### config.mk
export PLATFORM = ihp-sg13g2
export DESIGN_NAME = fifo_rd_adapter_flat
export DESIGN_NICKNAME = d
export VERILOG_FILES = /design/src/rtl/fifo_rd_adapter_if.sv /design/src/rtl/fifo_rd_adapter.sv /design/src/flat_wrapper.sv
export SDC_FILE = /design/constraint.sdc
export NUM_CORES = 1
export LEC_CHECK = 0
export BUFFER_PORTS_ARGS = -buffer_cell sg13g2_buf_2
export CAP_MARGIN = 20
export CELL_PAD_IN_SITES_DETAIL_PLACEMENT = 0
export CELL_PAD_IN_SITES_GLOBAL_PLACEMENT = 1
export CORE_MARGIN = 20
export CORE_UTILIZATION = 27
export CTS_CLUSTER_DIAMETER = 60
export DETAILED_ROUTE_END_ITERATION = 10
export HOLD_SLACK_MARGIN = 0.03
export PLACE_DENSITY = 0.56
export SYNTH_ARGS = -nofsm -noshare
export SYNTH_HDL_FRONTEND = slang
export SYNTH_SLANG_ARGS = --single-unit
### constraint.sdc
create_clock -name clk -period 1.4 [get_ports clk]
set_input_delay 0.14 -clock clk [delete_from_list [all_inputs] [get_ports clk]]
set_output_delay 0.14 -clock clk [all_outputs]
set_load 0.005 [all_outputs]
### src/rtl/fifo_rd_adapter_if.sv
// Handshake bundle for the FIFO read-side adapter: FIFO read port plus downstream valid/ready stream.
// The adapter uses the master view; the FIFO and stream consumer together form the slave side.
interface fifo_rd_adapter_if #(
    parameter int FIFO_WIDTH = 16
);
    logic                  fifo_empty;
    logic [FIFO_WIDTH-1:0] fifo_dout;
    logic                  fifo_underflow;
    logic                  fifo_rd_en;
    logic                  m_valid;
    logic                  m_ready;
    logic [FIFO_WIDTH-1:0] m_data;

    modport master (
        input  fifo_empty,
        input  fifo_dout,
        input  fifo_underflow,
        input  m_ready,
        output fifo_rd_en,
        output m_valid,
        output m_data
    );

    modport slave (
        output fifo_empty,
        output fifo_dout,
        output fifo_underflow,
        output m_ready,
        input  fifo_rd_en,
        input  m_valid,
        input  m_data
    );
endinterface

### src/rtl/fifo_rd_adapter.sv
// Drains a 1-cycle-latency FIFO read port into a valid/ready stream through a 2-entry skid buffer.
// Reads are only issued when a slot is guaranteed for the returning word, so nothing is lost or dropped.
module fifo_rd_adapter #(
    parameter int FIFO_WIDTH = 16,
    parameter int CNT_WIDTH  = 16
) (
    input  logic                 clk,
    input  logic                 rst,
    fifo_rd_adapter_if.master    bus,
    output logic [CNT_WIDTH-1:0] words_out,
    output logic                 err_underflow
);
    logic [1:0]            occ_reg;
    logic [1:0]            occ_next;
    logic                  inflight_reg;
    logic                  head_reg;
    logic                  tail_reg;
    logic [FIFO_WIDTH-1:0] entry_reg [2];
    logic [CNT_WIDTH-1:0]  words_reg;
    logic                  err_reg;

    logic                  pop;
    logic                  rd_en;
    logic [2:0]            level;

    // level is the occupancy the buffer will hold once this cycle's pop and
    // the in-flight capture have both landed; a new read needs a free slot there.
    always_comb begin
        pop      = (occ_reg != 2'd0) && bus.m_ready;
        level    = {1'b0, occ_reg} + {2'b00, inflight_reg} - {2'b00, pop};
        rd_en    = !rst && !bus.fifo_empty && (level < 3'd2);
        occ_next = level[1:0];
    end

    assign bus.fifo_rd_en = rd_en;
    assign bus.m_valid    = (occ_reg != 2'd0);
    assign bus.m_data     = entry_reg[head_reg];
    assign words_out      = words_reg;
    assign err_underflow  = err_reg;

    always_ff @(posedge clk) begin
        if (rst) begin
            occ_reg      <= 2'd0;
            inflight_reg <= 1'b0;
            head_reg     <= 1'b0;
            tail_reg     <= 1'b0;
            words_reg    <= '0;
            err_reg      <= 1'b0;
        end else begin
            occ_reg      <= occ_next;
            inflight_reg <= rd_en;
            if (pop) begin
                head_reg  <= ~head_reg;
                words_reg <= words_reg + 1'b1;
            end
            if (inflight_reg) begin
                tail_reg <= ~tail_reg;
            end
            if (bus.fifo_underflow) begin
                err_reg <= 1'b1;
            end
        end
    end

    // Capture always targets the tail slot, so a simultaneous pop of the head never collides.
    generate
        for (genvar gi = 0; gi < 2; gi++) begin : g_entry
            always_ff @(posedge clk) begin
                if (rst) begin
                    entry_reg[gi] <= '0;
                end else if (inflight_reg && (tail_reg == 1'(gi))) begin
                    entry_reg[gi] <= bus.fifo_dout;
                end
            end
        end
    endgenerate

    always_ff @(posedge clk) begin
        if (!rst) begin
            assert (occ_reg <= 2'd2);
            assert (({1'b0, occ_reg} + {2'b00, inflight_reg}) <= 3'd2);
            assert (!(rd_en && bus.fifo_empty));
        end
    end
endmodule

### src/flat_wrapper.sv
// flat-port wrapper written by rule: the top's interface ports become plain ports
module fifo_rd_adapter_flat 
#(
    parameter int FIFO_WIDTH = 16,
    parameter int CNT_WIDTH  = 16
)
  (clk, rst, words_out, err_underflow, bus_fifo_empty, bus_fifo_dout, bus_fifo_underflow, bus_m_ready, bus_fifo_rd_en, bus_m_valid, bus_m_data);
  fifo_rd_adapter_if #(.FIFO_WIDTH(FIFO_WIDTH)) bus_i ();
  input  logic clk;
  input  logic rst;
  output logic [CNT_WIDTH-1:0] words_out;
  output logic err_underflow;
  input wire logic [$bits(bus_i.fifo_empty)-1:0] bus_fifo_empty;
  input wire logic [$bits(bus_i.fifo_dout)-1:0] bus_fifo_dout;
  input wire logic [$bits(bus_i.fifo_underflow)-1:0] bus_fifo_underflow;
  input wire logic [$bits(bus_i.m_ready)-1:0] bus_m_ready;
  output wire logic [$bits(bus_i.fifo_rd_en)-1:0] bus_fifo_rd_en;
  output wire logic [$bits(bus_i.m_valid)-1:0] bus_m_valid;
  output wire logic [$bits(bus_i.m_data)-1:0] bus_m_data;
  assign bus_i.fifo_empty = bus_fifo_empty;
  assign bus_i.fifo_dout = bus_fifo_dout;
  assign bus_i.fifo_underflow = bus_fifo_underflow;
  assign bus_i.m_ready = bus_m_ready;
  assign bus_fifo_rd_en = bus_i.fifo_rd_en;
  assign bus_m_valid = bus_i.m_valid;
  assign bus_m_data = bus_i.m_data;
  fifo_rd_adapter #(.FIFO_WIDTH(FIFO_WIDTH), .CNT_WIDTH(CNT_WIDTH)) u_core (.clk(clk), .rst(rst), .bus(bus_i), .words_out(words_out), .err_underflow(err_underflow));
endmodule
======== After elaboration in Yosys (flattened, before gate mapping) ========
Memory sizes are Yosys's and may differ from the RTL's. A register that Yosys moved wholly into a read port is not among the register bits.
Index checks and enable logic that the tools add are counted.
operators by class
  add/sub/neg operators ................... 3
  magnitude comparators ................... 1
  muxes and demuxes ....................... 12
  bitwise operators ....................... 4
  reductions and logical operators ........ 8
operators with widths
  kind                                                         count
  two-way mux 16 bit                                           2
  adder 16 x 1 -> 16 bit (second input constant)               1
  two-way mux 1 bit                                            10
  logical AND 1 bit                                            5
  adder 2 x 1 -> 3 bit                                         1
  less-than comparator 3 x 2 -> 1 bit (second input constant)  1
  subtractor 3 x 1 -> 3 bit                                    1
  zero test 1 bit                                              2
  NOT 1 bit                                                    2
  bitwise OR 1 bit                                             2
  nonzero test 2 bit                                           1
storage, ports and cells
  register bits ........................... 22
  memory bits (writable) .................. 32
  input port bits ......................... 21
  output and inout bits ................... 35
  memories kept ........................... 1
memories
  memory            words  width  read ports  clocked after Yosys merged registers in  wr ports  line                   RTL
  u_core.entry_reg  2      16     1           1                                        2         fifo_rd_adapter.sv:18  logic [FIFO_WIDTH-1:0] entry_reg [2];

======== Depth between registers and ports, before layout ========
Gate-level depths: netlist of the first run.
  word-level depth ........................ 6
  mapped depth ............................ 5
  gate-level depth less buffers ........... 4

======== Worst setup path before layout of the first run ========
No wires, ideal clock.
  kind .................................... register to register
  from .................................... register u_core.words_reg[0] (netlist: u_core.words_out[0])
  to ...................................... register u_core.words_reg[10] (netlist: u_core.words_out[10])
  setup time .............................. 0.126 ns
  arrival time ............................ 0.829 ns
  data required time ...................... 1.274 ns
  slack ................................... 0.445 ns
  cell stages (with the launch flop) ...... 6
  path buffers ............................ 1
  cells stage by stage .................... dfrbpq_1 -> nand4_1 -> or4_1 -> buf_4 -> or3_1 -> a21oi_1
on the way
  word-level cells in the longest chain between the ends .. 1
RTL lines
  element                 line                   RTL
  start, declared         fifo_rd_adapter.sv:19  logic [CNT_WIDTH-1:0] words_reg;
  start signal, assigned  fifo_rd_adapter.sv:54  words_reg <= words_reg + 1'b1;
  adder 16 x 1 -> 16 bit  fifo_rd_adapter.sv:54
No other way between the ends.
A chain may end at the register's enable or synchronous reset.

==> impl_metrics.py, run 1 <==
metrics = {
    "run_status": {
        "status": "finished, final reports clean",
    },
    "floorplan": {
        "ios": 56,
        "rows": 34,
        "core_area_sq_um": 17200,
        "tap_cells": 0,
        "die_h_microns": 174,
        "fp.dieW_microns": 174,
        "start_util_pct": 28.2,
        "dieArea_sq_um": 30300,
    },
    "cts": {
        "clk_pin_slew_ns": 0.05,
        "post_cts_resized": 0,
        "cts_tree": "built",
        "root_buffer": "buf_4",
        "h-tree-depth": 3,
        "cts_buffer_depth": 2,
        "post-cts-setup-buffer-count": 0,
        "clock_latency_ns": 0.24,
        "holdBufCountCts": 1,
        "numCtsBuffers": 9,
        "clock-sinks": 55,
    },
    "sta": {
        "tightest_slew_ns": 0.255,
        "setup_viol": 0,
        "grt_setup_unrepaired": "false",
        "slew_viol_final": 0,
        "drv_fanout": 0,
        "clock.fmax_mhz": 816,
        "fin_tns_setup_ns": 0,
        "report.final.hold_viol_count": 0,
        "post-route-period-util_pct": 87.6,
        "fin_skew_ns": 0.00452,
        "whs_ns": 0.0740,
        "timing.slew.headroom_pct": 89.8,
        "period_minus_slack_ns": 1.23,
    },
    "routing": {
        "drc_errors": 0,
        "avgViaCountPerCell": 5.13,
        "first_iter_violations": 34,
        "routed_wl_microns": 9020,
        "via_count": 1975,
        "wire_per_inst_microns": 23.4,
        "firstDrtPassIters": 4,
        "ant_nets": 0,
    },
    "placed_design": {
        "placement.cell_area_sq_um": 5770,
        "gp_congestion": 0.507,
        "dp_hpwl_microns": 7030,
        "port_buffers": 55,
    },
    "global_routing": {
        "grt_start_max_net_pins": 9,
        "busiest_layer": "Metal2",
        "grt_pass1_vias": 2200,
        "antenna_found_initial": 0,
        "track_usage_pct": 4.13,
        "grtUsagemetal4_pct": 0,
        "grt_pass1_wl_microns": 14100,
        "gr-usage-metal3_pct": 7.11,
        "metal2_usage_pct": 9.71,
        "overflow": 0,
    },
    "synth": {
        "synth_area_leader_cell": "dfrbpq_1",
        "synth_top_area_share_pct": 55.5,
        "syn_area_sq_um": 4860,
        "synthDistinctLibCells": 28,
        "syn_avg_cell_area_sq_um": 18.6,
        "ys_warn_count": 1,
        "synth-seq-area-share_pct": 55.5,
        "postSynthCellCount": 261,
        "yosys_register_bits": 55,
        "synth_ff_type": "dfrbpq_1",
        "synthTopCellsByArea": "dfrbpq_1 (55%), mux2_1 (12%), nand2_1 (5.7%)",
    },
    "pwr": {
        "powerDensity_nw_per_um2": 498,
        "netSwitchingFraction_pct": 15.5,
        "ir_drop_mv": 3.23,
        "clockPowerShare_pct": 19.9,
        "p_int_w": 0.00249,
        "power_frac_seq_pct": 74.2,
        "p_leak_nw": 720,
        "total_switching_power_w": 0.000455,
        "combPwrFrac_pct": 5.9,
    },
    "cells_and_area": {
        "final_util_pct": 34.4,
        "largest_reg_flops": 32,
        "final_nets": 407,
        "antenna_cells": 0,
        "final_cell_mix": "buf_2 (56), dfrbpq_1 (55), tiehi (55), nand2_1 (38), mux2_1 (33)",
        "fin_area_sq_um": 5920,
        "fillers": 1151,
        "drive_above_1_share_pct": 17.4,
        "final_common_cell": "buf_2",
        "area_delta_synth_final_pct": 21.9,
    },
    "worst_setup_path": {
        "worst-path-buf-inv": 2,
        "crit_fanout": 8,
        "required_ns": 1.26,
        "reg2reg_slack_ns": 0.21,
        "slowest_delay_ns": 0.34,
        "timing.rr.start": "u_core.occ_reg[1]",
        "slowest_stage": "dfrbpq_1",
        "cp-start-kind": "flip-flop",
        "r2r_end": "u_core.words_out[8]",
        "crit_family": "flip-flops",
        "reg2reg_depth": 5,
        "crit_chain": "buf_1 -> mux2_1 -> buf_2",
        "critPathCaptureType": "output port",
        "worst_ep_arrival_time_ns": 1.09,
        "path_class": "flip-flop to output port",
    },
    "run": {
        "drv_cap": 0,
    },
    "worst_hold_path": {
        "min_path_cells": 3,
        "hold_end": "u_core.err_underflow",
        "hp-class": "input port to flip-flop",
        "min_from": "bus_fifo_underflow",
    },
}
-- power groups by stage --
stage               Sequential (W)  Clock [W]  Combinational, W
floorplan                  0.00221          0          0.000106
global placement           0.00222          0          0.000176
detailed placement         0.00222          0          0.000176
CTS                        0.00218   0.000625          0.000179
global route               0.00218   0.000675          0.000200
finish                     0.00218   0.000586          0.000175
-- metrics by stage --
stage / instances / total power (W) / worst slack, ns
3_3_place_gp: 374 / 0.00239 / 0.256
5_1_grt: 385 / 0.00306 / 0.0448
4_1_cts: 385 / 0.00299 / 0.0942
6_report: 385 / 0.00295 / 0.174
3_5_place_dp: 374 / 0.00239 / 0.223
2_1_floorplan: 315 / 0.00232 / 0.445
-- area by class of cell --
cell class                 instances  area [sq um]  area share [%]
inverter                           4          21.8           0.368
multi-input combinational        186          2010            34.0
sequential                        55          2690            45.5
clock inverter                     1          5.44          0.0920
tie                               55           399            6.74
timing repair buffer              75           655            11.1
clock buffer                       9           131            2.21
-- cells in the mapped netlist (all sizes together) (5+ instances only) --
| master | instances |
|---|---|
| or3 | 6 |
| nor2b | 20 |
| o21ai | 7 |
| xnor2 | 7 |
| nand3 | 5 |
| dfrbpq | 55 |
| nor3 | 5 |
| buf | 15 |
| nor2 | 19 |
| a21oi | 26 |
| mux2 | 33 |
| nand2 | 38 |
-- layer usage --
| layer | vias up | wire (microns) |
|---|---|---|
| Metal1 | 1124 | - |
| Metal2 | 851 | 4820 |
| Metal3 | 0 | 4210 |
| Metal4 | 0 | 0 |
| Metal5 | - | 0 |
-- worst reg2reg max path, stage by stage, from the launching register on --
cell	delay [ns]
dfrbpq_1	0.24
nor2_1	0.11
or4_1	0.30
buf_1	0.17
or3_1	0.17
a21oi_1	0.07
-- cells by family (layout without fill, tap and decap cells) --
family	after synthesis	count (layout)	share of synthesized area (%)
DFF	55	55	55.5
buffers and inverters	19	89	2.91
other	1	55	0.149
xor gates and xnor gates	10	10	2.99
muxes	33	33	12.3
and+or+nand+nor	109	109	19.7
AOI/OAI and AO/OA	34	34	6.43
-- how the worst max path moves through the flow --
stage | from | end | slack (ns) | cells after the start
6_report | flip-flop | bus_m_data[13] | 0.17 | 3
5_1_grt | flip-flop | bus_m_data[13] | 0.04 | 3
4_1_cts | flip-flop | bus_m_data[13] | 0.09 | 3
3_5_place_dp | u_core.occ_reg[1] | u_core.words_out[8] | 0.22 | 5
3_3_place_gp | u_core.occ_reg[1] | u_core.words_out[8] | 0.26 | 5
2_1_floorplan | u_core.words_out[0] | u_core.words_out[10] | 0.44 | 5
Note: power is estimated with default switching activity, not from simulation.
==> inputs of run 2 (changes only) <==
Settings changed: RECOVER_POWER set to 25.
==> run 2 against run 1 <==
  * Global-route usage is the same
  * Hold slack worse by 0.0021 ns
  * Non-clock buffer count stayed put
  * Wire length grew 0.25%
  * Die area unchanged
  * Final cell count stayed put
  * Sequential cell count is the same
  * Critical path type unchanged
==> impl_metrics.py, run 2 (synthesized netlist as in run 1, its figures left out) <==
metrics = {
    "run_status": {
        "status": "finished, final reports clean",
    },
    "global_routing": {
        "metal2_usage_pct": 9.71,
        "antenna_found_initial": 0,
        "busiest_layer": "Metal2",
        "grt_pass1_vias": 2200,
        "track_usage_pct": 4.13,
        "overflow": 0,
        "grt_start_max_net_pins": 9,
        "grtUsagemetal4_pct": 0,
        "gr-usage-metal3_pct": 7.11,
        "grt_pass1_wl_microns": 14100,
    },
    "pwr": {
        "power_frac_seq_pct": 74.2,
        "total_switching_power_w": 0.000456,
        "powerDensity_nw_per_um2": 500,
        "netSwitchingFraction_pct": 15.5,
        "p_leak_nw": 720,
        "power.total_w": 0.00294,
        "combPwrFrac_pct": 5.9,
        "p_int_w": 0.00249,
        "clockPowerShare_pct": 19.9,
        "ir_drop_mv": 3.23,
    },
    "sta": {
        "post-route-period-util_pct": 87.6,
        "grt_setup_unrepaired": "false",
        "fin_skew_ns": 0.00434,
        "setup_viol": 0,
        "period_minus_slack_ns": 1.23,
        "report.final.hold_viol_count": 0,
        "fin_tns_setup_ns": 0,
        "timing.slew.headroom_pct": 89.8,
        "slew_viol_final": 0,
        "clock.fmax_mhz": 815,
        "drv_fanout": 0,
        "worst_slack_ns": 0.173,
        "tightest_slew_ns": 0.255,
    },
    "worst_hold_path": {
        "hp-class": "input port to flip-flop",
        "min_path_cells": 3,
        "hold_end": "u_core.err_underflow",
        "min_from": "bus_fifo_underflow",
    },
    "worst_setup_path": {
        "slowest_delay_ns": 0.34,
        "worst_ep_arrival_time_ns": 1.09,
        "worst-path-buf-inv": 2,
        "crit_fanout": 8,
        "critPathCaptureType": "output port",
        "crit_family": "flip-flops",
        "crit_chain": "buf_1 -> mux2_1 -> buf_2",
        "required_ns": 1.26,
        "r2r_end": "u_core.words_out[8]",
        "reg2reg_slack_ns": 0.21,
        "cp-start-kind": "flip-flop",
        "slowest_stage": "dfrbpq_1",
        "path_class": "flip-flop to output port",
        "reg2reg_depth": 5,
        "timing.rr.start": "u_core.occ_reg[1]",
    },
    "floorplan": {
        "core_area_sq_um": 17200,
        "fp.dieW_microns": 174,
        "dieArea_sq_um": 30300,
        "tap_cells": 0,
        "die_h_microns": 174,
        "start_util_pct": 28.2,
        "ios": 56,
        "rows": 34,
    },
    "cells_and_area": {
        "final_cell_mix": "dfrbpq_1 (55), tiehi (55), buf_2 (39), nand2_1 (38), buf_1 (35)",
        "final_nets": 407,
        "antenna_cells": 0,
        "final_util_pct": 34.2,
        "drive_above_1_share_pct": 13.0,
        "largest_reg_flops": 32,
        "fin_area_sq_um": 5890,
        "fillers": 1156,
        "area_delta_synth_final_pct": 21.3,
    },
    "routing": {
        "firstDrtPassIters": 3,
        "via_count": 1985,
        "ant_nets": 0,
        "avgViaCountPerCell": 5.16,
        "routed_wl_microns": 9050,
        "wire_per_inst_microns": 23.5,
        "drc_errors": 0,
        "first_iter_violations": 43,
    },
    "placed_design": {
        "dp_slack_ns": 0.223,
        "port_buffers": 55,
        "gp_congestion": 0.507,
        "dp_hpwl_microns": 7030,
        "placement.cell_area_sq_um": 5770,
    },
    "cts": {
        "h-tree-depth": 3,
        "cts_buffer_depth": 2,
        "clock_latency_ns": 0.24,
        "root_buffer": "buf_4",
        "cts_tree": "built",
        "clock-sinks": 55,
        "clk_pin_slew_ns": 0.05,
        "numCtsBuffers": 9,
    },
    "run": {
        "drv_cap": 0,
    },
}
## run 2: timing repair
item	4_1_cts	5_1_grt
gates resized for setup	0	0
setup buffers	0	0
hold buffers	1	0
setup endpoints to repair	0	0
hold endpoints to repair	1	0
## run 2: cell type report
cell class	instances	area (sq um)	area share, %
multi-input cells	186	2010	34.2
clock inverters	1	5.44	0.0924
tie cells	55	399	6.78
repair buffers	75	624	10.6
flip-flops and latches	55	2690	45.8
inverters	4	21.8	0.370
clock buffers	9	131	2.22
## run 2: how the worst max path moves through the flow
stage,cells past startpoint,startpoint,end,slack (ns)
floorplan,5,u_core.words_out[0],u_core.words_out[10],0.44
global placement,5,u_core.occ_reg[1],u_core.words_out[8],0.26
detailed placement,5,u_core.occ_reg[1],u_core.words_out[8],0.22
CTS,3,flip-flop,bus_m_data[13],0.09
global route,3,flip-flop,bus_m_data[13],0.04
finish,3,flip-flop,bus_m_data[13],0.17
## run 2: per-stage QoR
stage	hold WS, ns	std cells
floorplan	0.198	315
global placement	0.285	374
detailed placement	0.282	374
CTS	0.0616	385
global route	0.0552	385
finish	0.0719	385
## run 2: power by group through the flow
stage / clock (W) / sequential [W] / combinational, W
floorplan: 0 / 0.00221 / 0.000106
global placement: 0 / 0.00222 / 0.000176
detailed placement: 0 / 0.00222 / 0.000176
CTS: 0.000625 / 0.00218 / 0.000179
global route: 0.000675 / 0.00218 / 0.000199
finish: 0.000587 / 0.00218 / 0.000174
## run 2: tightest hold or removal path, delay by kind of cell
kind,cells,cell delay (ns)
buffers and inverters,1,0.06
and+or+nand+nor,2,0.08
## run 2: per-layer routing
layer	wire length [microns]	up-vias
Metal1	-	1120
Metal2	4790	863
Metal3	4250	2
Metal4	4	0
Metal5	0	-
==> inputs of run 3 (changes only) <==
Clock period 1.4 ns to 1.6 ns, I/O delays scaled along.
==> run 3 against run 2 <==
  * Die area did not move
  * Critical path depth did not move
  * Sequential share of layout area barely moved
  * Non-clock buffer count rose by 1
  * First-iteration DRC count fell by 26%
  * Critical path type unchanged
  * Worst setup slack improved by 0.19 ns
  * Largest power group unchanged
  * Core utilization barely moved
  * Highest routed layer unchanged
==> impl_metrics.py, run 3 (synthesized netlist as in run 1, its figures left out) <==
metrics = {
    "run_status": {
        "status": "finished, final reports clean",
    },
    "routing": {
        "avgViaCountPerCell": 5.06,
        "wire_per_inst_microns": 22.8,
        "routed_wl_microns": 8790,
        "firstDrtPassIters": 4,
        "ant_nets": 0,
        "via_count": 1953,
        "first_iter_violations": 32,
        "drc_errors": 0,
    },
    "sta": {
        "fin_skew_ns": 0.00481,
        "report.final.hold_viol_count": 0,
        "tightest_slew_ns": 0.266,
        "period_minus_slack_ns": 1.24,
        "drv_fanout": 0,
        "slew_viol_final": 0,
        "setup_viol": 0,
        "clock.fmax_mhz": 809,
        "grt_setup_unrepaired": "false",
        "fin_tns_setup_ns": 0,
        "post-route-period-util_pct": 77.2,
        "timing.slew.headroom_pct": 89.4,
    },
    "worst_setup_path": {
        "worst_ep_arrival_time_ns": 1.08,
        "crit_chain": "buf_1 -> mux2_1 -> buf_2",
        "cp-start-kind": "flip-flop",
        "worst-path-buf-inv": 2,
        "required_ns": 1.44,
        "crit_family": "buffers and inverters",
        "critPathCaptureType": "output port",
        "crit_fanout": 7,
        "slowest_delay_ns": 0.29,
        "path_class": "flip-flop to output port",
        "slowest_stage": "dfrbpq_1",
    },
    "floorplan": {
        "dieArea_sq_um": 30300,
        "start_util_pct": 28.2,
        "core_area_sq_um": 17200,
        "tap_cells": 0,
        "rows": 34,
        "fp.dieW_microns": 174,
        "ios": 56,
        "die_h_microns": 174,
    },
    "cts": {
        "numCtsBuffers": 9,
        "root_buffer": "buf_4",
        "h-tree-depth": 3,
        "cts_tree": "built",
        "clock-sinks": 55,
        "clk_pin_slew_ns": 0.05,
        "post-cts-setup-buffer-count": 0,
        "cts_buffer_depth": 2,
        "clock_latency_ns": 0.23,
    },
    "pwr": {
        "powerDensity_nw_per_um2": 436,
        "power_frac_seq_pct": 74.4,
        "netSwitchingFraction_pct": 15.2,
        "total_switching_power_w": 0.000390,
        "p_int_w": 0.00218,
        "combPwrFrac_pct": 5.9,
        "ir_drop_mv": 3.78,
        "clockPowerShare_pct": 19.6,
        "p_leak_nw": 718,
    },
    "global_routing": {
        "grt_start_max_net_pins": 9,
        "antenna_found_initial": 0,
        "track_usage_pct": 4.19,
        "grt_pass1_wl_microns": 14300,
        "overflow": 0,
        "grt_pass1_vias": 2313,
    },
    "run": {
        "drv_cap": 0,
    },
    "placed_design": {
        "placement.cell_area_sq_um": 5770,
        "dp_hpwl_microns": 7110,
        "port_buffers": 55,
        "gp_congestion": 0.506,
    },
    "cells_and_area": {
        "area_delta_synth_final_pct": 21.3,
        "fin_area_sq_um": 5890,
        "final_cell_mix": "dfrbpq_1 (55), tiehi (55), nand2_1 (38), buf_1 (38), buf_2 (37)",
        "antenna_cells": 0,
        "largest_reg_flops": 32,
        "drive_above_1_share_pct": 12.4,
        "final_nets": 408,
    },
    "worst_hold_path": {
        "hp-class": "input port to flip-flop",
    },
}
-- run 3: worst paths after layout --
kind,to,depth (start not counted),slack [ns],startpoint
setup / recovery,bus_m_data[4],3,0.36,flip-flop
setup reg to reg,u_core.words_out[9],5,0.44,u_core.occ_reg[1]
hold / removal,u_core.err_underflow,3,0.09,bus_fifo_underflow
hold reg to reg,u_core.entry_reg[0][5],2,0.30,u_core.entry_reg[0][5]
-- run 3: routing by layer --
metal   up-vias  track usage [%]  routed length (microns)  share of wire (%)
Metal4        0                0                        7              0.080
Metal3        2             7.26                     4170                 47
Metal5        -                0                        0                  0
Metal1     1123                -                        -                  -
Metal2      828             9.78                     4610                 52
-- run 3: what timing repair did --
| item | 4_1_cts | 5_1_grt |
|---|---|---|
| endpoints found under the hold margin | 0 | 1 |
| hold buffers | 0 | 1 |
| resized for setup | 0 | 0 |
-- run 3: power groups by stage --
stage	logic, W	registers (W)	clock network, W
finish	0.000152	0.00191	0.000504
global route	0.000175	0.00191	0.000584
CTS	0.000156	0.00191	0.000530
detailed placement	0.000155	0.00194	0
global placement	0.000156	0.00194	0
floorplan	0.0000927	0.00193	0
-- run 3: layout make-up --
| type | count | area, sq um |
|---|---|---|
| Multi-Input combinational cell | 186 | 2010 |
| Timing Repair Buffer | 76 | 628 |
| Fill cell | 1162 | 11300 |
| Inverter | 4 | 21.8 |
| Sequential cell | 55 | 2690 |
| Clock inverter | 1 | 5.44 |
| Tie cell | 55 | 399 |
| Clock buffer | 9 | 131 |
-- run 3: worst min-delay path, delay by kind of cell --
| kind | cells | cell delay, ns |
|---|---|---|
| AND/OR/NAND/NOR | 2 | 0.08 |
| buffers and inverters | 1 | 0.06 |
-- run 3: through the flow --
stage	utilization, %	setup slack [ns]	hold slack, ns	std cells	total power [W]
floorplan	-	0.645	0.218	315	0.00203
global placement	33.5	0.453	0.289	375	0.00210
detailed placement	33.5	0.421	0.293	375	0.00209
CTS	34.3	0.312	0.0419	385	0.00260
global route	34.2	0.263	0.0794	386	0.00267
finish	34.2	0.364	0.0944	386	0.00257
